$ cat src/rtl/serial_frame_tx.sv
// serial_frame_tx: Moore serial transmitter sending start bit, WIDTH data bits LSB first and stop bit.
module serial_frame_tx #(
  parameter int WIDTH = 3,
  parameter int BIT_CYCLES = 1
) (
  input  logic             clk_i,
  input  logic             reset_ni,
  input  logic [WIDTH-1:0] data_i,
  input  logic             valid_i,
  output logic             ready_o,
  output logic             out_o,
  output logic             busy_o,
  output logic             done_o,
  output logic [1:0]       state_o
);
  typedef enum logic [1:0] {IDLE, START, DATA, STOP} state_t;
  localparam int CW = BIT_CYCLES > 1 ? $clog2(BIT_CYCLES) : 1;
  localparam int IW = WIDTH > 1 ? $clog2(WIDTH) : 1;
  localparam logic [CW-1:0] CNT_MAX = CW'(BIT_CYCLES - 1);
  localparam logic [IW-1:0] IDX_MAX = IW'(WIDTH - 1);
  state_t           state_q, state_d;
  logic [WIDTH-1:0] shreg_q, shreg_d;
  logic [CW-1:0]    cnt_q, cnt_d;
  logic [IW-1:0]    idx_q, idx_d;
  logic             out_q, out_d, ready_q, ready_d, busy_q, busy_d, done_q, done_d;
  logic             bit_end, last_bit;
  always_comb begin
    bit_end  = cnt_q == CNT_MAX;
    last_bit = idx_q == IDX_MAX;
    state_d  = state_q;
    shreg_d  = shreg_q;
    idx_d    = idx_q;
    cnt_d    = bit_end ? '0 : cnt_q + 1'b1;
    done_d   = 1'b0;
    case (state_q)
      IDLE: begin
        cnt_d = '0;
        if (valid_i && ready_q) begin
          shreg_d = data_i;
          idx_d   = '0;
          state_d = START;
        end
      end
      START: if (bit_end) begin
        idx_d   = '0;
        state_d = DATA;
      end
      DATA: if (bit_end) begin
        shreg_d = shreg_q >> 1;
        idx_d   = last_bit ? idx_q : idx_q + 1'b1;
        state_d = last_bit ? STOP : DATA;
      end
      default: if (bit_end) begin
        state_d = IDLE;
        done_d  = 1'b1;
      end
    endcase
    // outputs are precomputed from the next state so they come straight out of flops
    out_d   = (state_d == START) || (state_d == DATA && shreg_d[0]);
    ready_d = state_d == IDLE;
    busy_d  = state_d != IDLE;
  end
  always_ff @(posedge clk_i or negedge reset_ni) begin
    if (!reset_ni) begin
      state_q <= IDLE;
      shreg_q <= '0;
      cnt_q   <= '0;
      idx_q   <= '0;
      out_q   <= 1'b0;
      ready_q <= 1'b1;
      busy_q  <= 1'b0;
      done_q  <= 1'b0;
    end else begin
      state_q <= state_d;
      shreg_q <= shreg_d;
      cnt_q   <= cnt_d;
      idx_q   <= idx_d;
      out_q   <= out_d;
      ready_q <= ready_d;
      busy_q  <= busy_d;
      done_q  <= done_d;
    end
  end
  assign ready_o = ready_q;
  assign out_o   = out_q;
  assign busy_o  = busy_q;
  assign done_o  = done_q;
  assign state_o = state_q;
endmodule

$ cat config.mk
export PLATFORM = ihp-sg13g2
export DESIGN_NAME = serial_frame_tx
export DESIGN_NICKNAME = d
export VERILOG_FILES = /design/src/rtl/serial_frame_tx.sv
export SDC_FILE = /design/constraint.sdc
export NUM_CORES = 1
export LEC_CHECK = 0
export BUFFER_PORTS_ARGS = -buffer_cell sg13g2_buf_2
export CORE_AREA = 20 20 83 86
export DETAILED_ROUTE_END_ITERATION = 16
export DIE_AREA = 0 0 103 106
export GPL_ROUTABILITY_DRIVEN = 0
export GPL_TIMING_DRIVEN = 0
export PLACE_DENSITY = 0.45
export SETUP_SLACK_MARGIN = 0.15
export SLEW_MARGIN = 20
export SYNTH_ARGS = -nofsm -noshare
export SYNTH_HDL_FRONTEND = slang
export SYNTH_SLANG_ARGS = --single-unit
$ cat constraint.sdc
create_clock -name clk_i -period 1.04 [get_ports clk_i]
set_clock_uncertainty 0.1 [all_clocks]
set_input_delay 0.052 -clock clk_i [delete_from_list [all_inputs] [get_ports clk_i]]
set_output_delay 0.052 -clock clk_i [all_outputs]
set_load 0.02 [all_outputs]
After elaboration in Yosys (flattened, before gate mapping)
Index checks and enable logic that the tools add are counted.
{"block": "totals", "ff_bits": 12, "input_bits": 6, "elab_cells": 49}
{"block": "op_classes", "n_addsub": 2, "n_eq_ne": 9, "muxes": 18, "reduce_logical": 11}
{"operator": "2-bit two-way mux", "n": 8}
{"operator": "2-bit one-hot mux with 3 select lines", "n": 2}
{"operator": "2-bit inequality test (second input constant)", "n": 4}
{"operator": "2-bit equality test (second input constant)", "n": 3}
{"operator": "3-bit two-way mux", "n": 2}
{"operator": "3-bit one-hot mux with 2 select lines", "n": 1}
{"operator": "1-bit two-way mux", "n": 5}
{"operator": "5-bit AND reduction", "n": 1}
{"operator": "2-bit by 1-bit equality test with 1-bit output (second input constant)", "n": 2}
{"operator": "2-bit zero test", "n": 2}
{"operator": "2-bit nonzero test", "n": 2}
{"operator": "3-bit AND reduction", "n": 1}
{"operator": "3-bit nonzero test", "n": 1}
{"operator": "3-bit OR reduction", "n": 1}
{"operator": "2-bit by 1-bit adder with 2-bit output (second input constant)", "n": 1}
{"operator": "1-bit logical AND", "n": 2}
{"operator": "1-bit adder (second input constant)", "n": 1}
{"operator": "1-bit logical OR", "n": 1}

Logic depth before layout (Yosys ltp)
Gate-level depths: netlist of run 1.
{"block": "depth", "word_depth": 7, "mapped_depth": 4}

Least setup slack after synthesis of run 1
OpenSTA, ideal clock, no wires.
{"block": "synth_path", "path_kind": "register -> register", "start": "register state_q[1], in the netlist state_o[1]", "end": "register shreg_q[0]", "setup_ps": 127, "t_arrival_ps": 599, "path_slack_ps": 213, "stages_incl_launch_ff": 4, "synth_period_minus_slack_ps": 827, "path_cell_list": "dfrbpq_1 -> buf_4 -> o21ai_1 -> a22oi_1"}
{"block": "synth_between", "elab_chain_len": 2, "elab_cells_between_ends": 3, "cone_classes": "1 x eq/ne; 1 x mux; 1 x reduce/logical"}
{"item": "start, declared", "line_no": "21", "source": "state_t state_q, state_d;"}
{"item": "start signal, assigned", "line_no": "74", "source": "state_q <= state_d;"}
{"item": "2-bit equality test / 2-bit zero test (equally long branches)", "line_no": "35", "source": "case (state_q)"}
{"item": "3-bit one-hot mux with 2 select lines (*)", "line_no": "35"}
{"item": "net shreg_d[0]", "line_no": "22", "source": "logic [WIDTH-1:0] shreg_q, shreg_d;"}
{"item": "end signal, assigned", "line_no": "75", "source": "shreg_q <= shreg_d;"}
{"item": "end, declared", "line_no": "22"}
Mark *: on every way through the listed nets, which the timed path passes. The rest lies on a longest branch.
A chain may end at the register's enable or synchronous reset.

Final worst setup path of run 1
{"block": "layout_path", "start": "register state_q[1], in the netlist state_o[1]", "end": "register shreg_q[1]"}
{"block": "layout_between", "elab_chain_len": 3, "elab_cells_between_ends": 7, "cone_classes": "3 x eq/ne; 1 x mux; 3 x reduce/logical"}
{"item": "2-bit equality test / 2-bit zero test (equally long branches)", "line_no": "35"}
{"item": "2-bit inequality test (no source line) / 2-bit nonzero test (equally long branches)"}
{"item": "3-bit AND reduction (no source line)"}
Parallel ways exist; a longest one is shown, timed or not.

==> results of run 1 <==
[logic make-up after synthesis]
| group | after synthesis | synth area share |
|---|---|---|
| multiplexers | 1 | 0.0186 |
| AO/OA/AOI/OAI | 13 | 0.130 |
| AND/OR/NAND/NOR | 23 | 0.212 |
| XOR/XNOR | 1 | 0.0149 |
| flip-flops | 11 | 0.552 |
| buffers and inverters | 8 | 0.0725 |
[per-stage QoR]
step	area, um2	setup TNS [ps]	hold slack [ps]
3_5_place_dp	1100	-282	162
4_1_cts	1190	0	33.7
6_report	1260	0	39.3
5_1_grt	1260	0	59.4
3_3_place_gp	1080	0	191
2_1_floorplan	976	0	49.0
[power breakdown]
group	total [mW]	internal [mW]	switching, mW
registers	0.939	0.855	0.0841
logic	0.836	0.464	0.371
clock network	0.147	0.0605	0.0860
[worst max path at each step]
| stage | to |
|---|---|
| finish | shreg_q[1] |
| global route | shreg_q[1] |
| CTS | shreg_q[1] |
| detailed placement | shreg_q[1] |
| global placement | shreg_q[1] |
| floorplan | shreg_q[0] |
[per-layer routing]
metal / up-vias / GRT usage / wire (um)
Metal2: 194 / 0.0653 / 1050
Metal3: 8 / 0.0411 / 821
Metal4: 0 / 0 / 14
Metal1: 246 / - / -
Metal5: - / 0 / 0
[synthesized netlist by cell type]
cell       n  area (um2)
dfrbpq_1  11         539
o21ai_1    7        63.5
inv_1      6        32.7
nand2b_1   6        54.4
a22oi_1    5        54.2
nand2_1    3        21.8
nor2b_1    3        27.2
and2_1     2        18.1
nand3_1    2        18.1
nor2_1     2        14.5
or2_1      2        18.1
a21oi_1    1        9.07
buf_4      1        14.5
buf_8      1        23.6
mux2_1     1        18.1
nand3b_1   1        12.7
nor2b_2    1        12.7
nor3_1     1        9.07
xor2_1     1        14.5
[registers in the layout (all words and copies together), names as in the netlist]
| name | flops |
|---|---|
| ready_o | 1 |
| state_o | 2 |
| busy_o | 1 |
| out_o | 1 |
| shreg_q | 3 |
| idx_q | 2 |
| done_o | 1 |
[area by class of cell]
type	count	area, um2	share of cell area
inverters	6	32.7	0.0260
repair buffers	20	236	0.188
clock buffers	3	27.2	0.0216
multi-input cells	38	367	0.291
clock inverters	1	5.44	0.00433
plain buffers	2	47.2	0.0375
flip-flops and latches	11	543	0.431
[critical path: cells and delay by family (launching register included)]
family | cells | cell delay (ps)
buffers and inverters | 3 | 230
flip-flops | 1 | 200
AO/OA/AOI/OAI | 2 | 220
[timing repair]
item | CTS | global route
hold endpoints to repair | 3 | 0
hold buffers | 1 | 0
setup buffers | 1 | 3
setup endpoints to repair | 8 | 5
pin swaps | 0 | 3
resized for setup | 8 | 4
==> results.sh, run 1 <==
export IMPL_fmax_mhz=1150
export IMPL_seq_area_frac_synth=0.552
export IMPL_drtIter0Drc=27
export IMPL_grt_pass1_vias=488
export IMPL_drt_vias_per_instance=5.53
export IMPL_layout_drive_gt1_share=0.272
export IMPL_ios=12
export IMPL_status="complete, no violations"
export IMPL_reg2reg_to="shreg_q[1]"
export IMPL_hold_violations=0
export IMPL_hold_path_depth=4
export IMPL_root_buffer="buf_2"
export IMPL_dp_hpwl_um=1350
export IMPL_die_w_um=103
export IMPL_die_area_um2=10900
export IMPL_postRouteAntennaNets=0
export IMPL_p_total_mw=1.92
export IMPL_synth_area_um2=976
export IMPL_row_count=16
export IMPL_rr_worst_depth=5
export IMPL_startpoint="state_o[1]"
export IMPL_numCtsBuffers=3
export IMPL_syn_nets=63
export IMPL_synth_cell_type_count=19
export IMPL_area_growth_pct=28.8
export IMPL_path_cells="buf_8 > buf_8 > buf_16 > o21ai_1 > a22oi_1"
export IMPL_core_um2=3770
export IMPL_timing_rr_start="state_o[1]"
export IMPL_firstDrtPassIters=4
export IMPL_p_leak_nw=162
export IMPL_pre_cts_ws_ps=-67.7
export IMPL_setup_worst_path_end_class="flop"
export IMPL_worstSetupStartpointType="flop"
export IMPL_grt_usage=0.0257
export IMPL_crit_slowest_cell="dfrbpq_2"
export IMPL_cap_violations=0
export IMPL_grt_max_degree=9
export IMPL_worstMarginPinSlew_ps=226
export IMPL_route_detailed_drc=0
export IMPL_drt_total_wl_um=1880
export IMPL_relSlewSlack=0.910
export IMPL_reg2reg_setup_slack_ps=170
export IMPL_start_util=0.259
export IMPL_drv_fanout=0
export IMPL_cts_tree="built"
export IMPL_finalCritPeriodShare=0.836
export IMPL_layout_common_cells="14 x buf_2, 9 x dfrbpq_1, 7 x inv_1, 7 x o21ai_1, 6 x nand2b_1"
export IMPL_worst_ep_required_time_ps=990
export IMPL_critical_path_arrival_ps=820
export IMPL_place_inst=72
export IMPL_clk_path_buf_depth=2
export IMPL_whs_endpoint="shreg_q[2]"
export IMPL_hp_start="data_i[2]"
export IMPL_n_tap_cell=0
export IMPL_cts_sinks=11
export IMPL_grt_overflow_total=0
export IMPL_nets=88
export IMPL_period_needed_ps=869
export IMPL_fillerInstances=264
export IMPL_htree_levels=1
export IMPL_setup_viol=0
export IMPL_final_common_cell="buf_2"
export IMPL_ir_worst_vdd_mv=6.08
export IMPL_num_vias=448
export IMPL_antenna_cells=0
export IMPL_rsz0062_at_grt="true"
export IMPL_yosys_warnings=1
export IMPL_fin_cells=81
export IMPL_crit_type="reg2reg"
export IMPL_min_path_type="in2reg"
export IMPL_synth_cells=57
export IMPL_grt_pass1_wl_um=2970
export IMPL_routedWlPerCell_um=23.3
export IMPL_cp_max_fo=8
export IMPL_postSynthAreaPerCell_um2=17.1
export IMPL_port_buffers=11
export IMPL_clk_latency_ps=170
export IMPL_cpMostUsedCell="buf_8"
export IMPL_slowest_delay_ps=200
export IMPL_ys_ff_latch=11
export IMPL_die_height_um=106
export IMPL_slew_viol_final=0
export IMPL_final_core_util=0.333
export IMPL_powerDensity_nw_per_um2=1530
export IMPL_cts_clk_slew_worst_paths_ps=70
export IMPL_antenna_found_initial=0
export IMPL_setup_ws_ps=171
No activity file was read; power rests on OpenSTA's default activity.
==> run 2, diff against run 1 <==
--- a/config.mk
+++ b/config.mk
@@ -5,13 +5,14 @@
 export SDC_FILE = /design/constraint.sdc
 export NUM_CORES = 1
 export LEC_CHECK = 0
+export ABC_AREA = 1
 export BUFFER_PORTS_ARGS = -buffer_cell sg13g2_buf_2
 export CORE_AREA = 20 20 83 86
 export DETAILED_ROUTE_END_ITERATION = 16
 export DIE_AREA = 0 0 103 106
 export GPL_ROUTABILITY_DRIVEN = 0
 export GPL_TIMING_DRIVEN = 0
-export PLACE_DENSITY = 0.45
+export PLACE_DENSITY = 0.42
 export SETUP_SLACK_MARGIN = 0.15
 export SLEW_MARGIN = 20
 export SYNTH_ARGS = -nofsm -noshare
==> constraint.sdc (replaced) <==
create_clock -name clk_i -period 0.8 [get_ports clk_i]
set_clock_uncertainty 0.1 [all_clocks]
set_input_delay 0.04 -clock clk_i [delete_from_list [all_inputs] [get_ports clk_i]]
set_output_delay 0.04 -clock clk_i [all_outputs]
set_load 0.02 [all_outputs]
==> results.sh, run 2 <==
export IMPL_status="complete, but fails checks"
export IMPL_violations="negative hold slack, negative setup slack"
export IMPL_antenna_found_initial=0
export IMPL_start_util=0.233
export IMPL_htree_levels=1
export IMPL_worst_ep_required_time_ps=750
export IMPL_synth_cell_type_count=14
export IMPL_port_buffers=11
export IMPL_grt_pass1_wl_um=2720
export IMPL_synth_area_um2=878
export IMPL_worstMarginPinSlew_ps=234
export IMPL_final_core_util=0.344
export IMPL_cts_sinks=11
export IMPL_largest_register="shreg_q"
export IMPL_clk_latency_ps=160
export IMPL_root_buffer="buf_2"
export IMPL_synth_top_area_share=0.614
export IMPL_reg2reg_to="out_o"
export IMPL_timing_rr_start="state_o[1]"
export IMPL_yosys_warnings=1
export IMPL_nets=97
export IMPL_setup_ws_ps=-68.4
export IMPL_hold_path_depth=3
export IMPL_slew_viol_final=0
export IMPL_antenna_cells=0
export IMPL_grt_pass1_vias=439
export IMPL_setup_viol=6
export IMPL_routedWlPerCell_um=17.4
export IMPL_dp_hpwl_um=1140
export IMPL_relSlewSlack=0.907
export IMPL_seq_area_frac_synth=0.614
export IMPL_yosysTopAreaCell="dfrbpq_1"
export IMPL_final_common_cell="buf_2"
export IMPL_core_um2=3770
export IMPL_rr_worst_depth=8
export IMPL_critical_path_arrival_ps=820
export IMPL_p_total_mw=2.37
export IMPL_layout_common_cells="15 x buf_2, 14 x buf_1, 9 x inv_1, 9 x nand2_1, 8 x dfrbpq_1"
export IMPL_postRouteAntennaNets=0
export IMPL_ir_worst_vdd_mv=8.49
export IMPL_reg2reg_setup_slack_ps=-70
export IMPL_hold_violations=1
export IMPL_die_w_um=103
export IMPL_layout_drive_gt1_share=0.422
export IMPL_crit_type="reg2reg"
export IMPL_holdWs_ps=-22.0
export IMPL_largest_reg_flops=3
export IMPL_period_needed_ps=868
export IMPL_route_detailed_drc=0
export IMPL_ys_top_cells_by_count="11 x dfrbpq_1, 10 x nand2_1, 9 x inv_1"
export IMPL_powerDensity_nw_per_um2=1830
export IMPL_cts_clk_slew_worst_paths_ps=60
export IMPL_p_leak_nw=160
export IMPL_die_area_um2=10900
export IMPL_cp_max_fo=4
export IMPL_clk_path_buf_depth=2
export IMPL_yosysMostFrequentCell="dfrbpq_1"
export IMPL_synth_cells=53
export IMPL_num_vias=417
export IMPL_cts_tree="built"
export IMPL_synth_flop_cell="dfrbpq_1"
export IMPL_grt_usage=0.0236
export IMPL_pre_cts_ws_ps=-140
export IMPL_row_count=16
export IMPL_worstSetupStartpointType="flop"
export IMPL_finalCritPeriodShare=1.09
export IMPL_postSynthAreaPerCell_um2=16.6
export IMPL_fmax_mhz=1150
export IMPL_ys_ff_latch=11
export IMPL_numCtsBuffers=3
export IMPL_hp_start="data_i[1]"
export IMPL_ys_top_cells_by_area="dfrbpq_1 61%, nand2_1 8.3%, nand2_2 6.2%"
export IMPL_die_height_um=106
export IMPL_setup_worst_path_end_class="flop"
export IMPL_ios=12
export IMPL_drt_vias_per_instance=4.63
export IMPL_cap_violations=0
export IMPL_area_growth_pct=47.7
export IMPL_grt_overflow_total=0
export IMPL_rsz0062_at_grt="true"
export IMPL_grt_max_degree=9
export IMPL_drtIter0Drc=19
export IMPL_whs_endpoint="shreg_q[1]"
export IMPL_syn_nets=59
export IMPL_min_path_type="in2reg"
export IMPL_firstDrtPassIters=4
export IMPL_drv_fanout=0
export IMPL_cts_hold_fix_buffers=2
export IMPL_drt_total_wl_um=1570
export IMPL_n_tap_cell=0
-- run 2: changes by cell type after synthesis, moves of 2 or more --
cell | before | now
or2_1 | 2 | 0
inv_1 | 6 | 9
o21ai_1 | 7 | 3
nor2_2 | 0 | 2
nand2_1 | 3 | 10
nand2_2 | 0 | 5
nand2b_1 | 6 | 0
a22oi_1 | 5 | 1
-- run 2: how the worst max path moves through the flow --
stage | startpoint | endpoint | slack (ps) | cells after the start
finish | state_o[1] | out_o | -70 | 8
global route | state_o[1] | idx_q[1] | -120 | 7
CTS | state_o[1] | out_o | -90 | 6
detailed placement | state_o[1] | out_o | -140 | 6
global placement | state_o[1] | out_o | -150 | 6
floorplan | state_o[1] | out_o | -60 | 6
-- run 2: worst max-delay path: stages (launching register included) --
cell	delay, ps
dfrbpq_2	220
inv_4	30
nor2_2	70
buf_1	90
nor2_2	40
inv_2	30
and2_1	90
nand2_2	50
nand2_2	30
-- run 2: logic make-up (layout without fill, tap and decap cells) --
logic type      Yosys count  after routing  share of synthesized area
simple gates             26             26                      0.256
flops                    11             11                      0.614
buf+inv                  11             48                     0.0764
compound gates            5              5                     0.0537
-- run 2: layout make-up --
| class | count | area (um2) |
|---|---|---|
| clock buffers | 3 | 27.2 |
| clock inverters | 1 | 5.44 |
| fillers | 260 | 2480 |
| inverters | 11 | 68.9 |
| multi-input cells | 31 | 290 |
| flip-flops and latches | 11 | 544 |
| repair buffers | 33 | 361 |
-- run 2: through the flow --
step                area (um2)  std cells  TNS (ps)  hold slack (ps)
floorplan                  882         53     -83.9             37.0
CTS                       1160         81      -378            -28.1
finish                    1300         90      -271            -22.0
global placement           982         64      -317              117
global route              1300         90      -732            -5.43
detailed placement         989         65      -281              127
-- run 2: repair_timing --
action,4_1_cts,5_1_grt
hold endpoints to repair,5,1
setup buffers,10,9
endpoints found under the setup margin,12,14
cloned,0,0
pin swaps,6,9
resized for setup,3,14
-- run 2: power by group --
group          total, mW  switching [mW]  internal, mW
combinational       1.02           0.473         0.550
sequential          1.16          0.0796          1.08
clock              0.190           0.111        0.0786
total               2.37           0.664          1.71
-- run 2: routing by layer --
layer | wire length (um) | part of all wire | GRT usage | vias up
Metal5 | 0 | 0 | 0 | -
Metal4 | 9 | 0.0057 | 0 | 0
Metal2 | 872 | 0.56 | 0.0625 | 170
Metal1 | - | - | - | 245
Metal3 | 688 | 0.44 | 0.0359 | 2
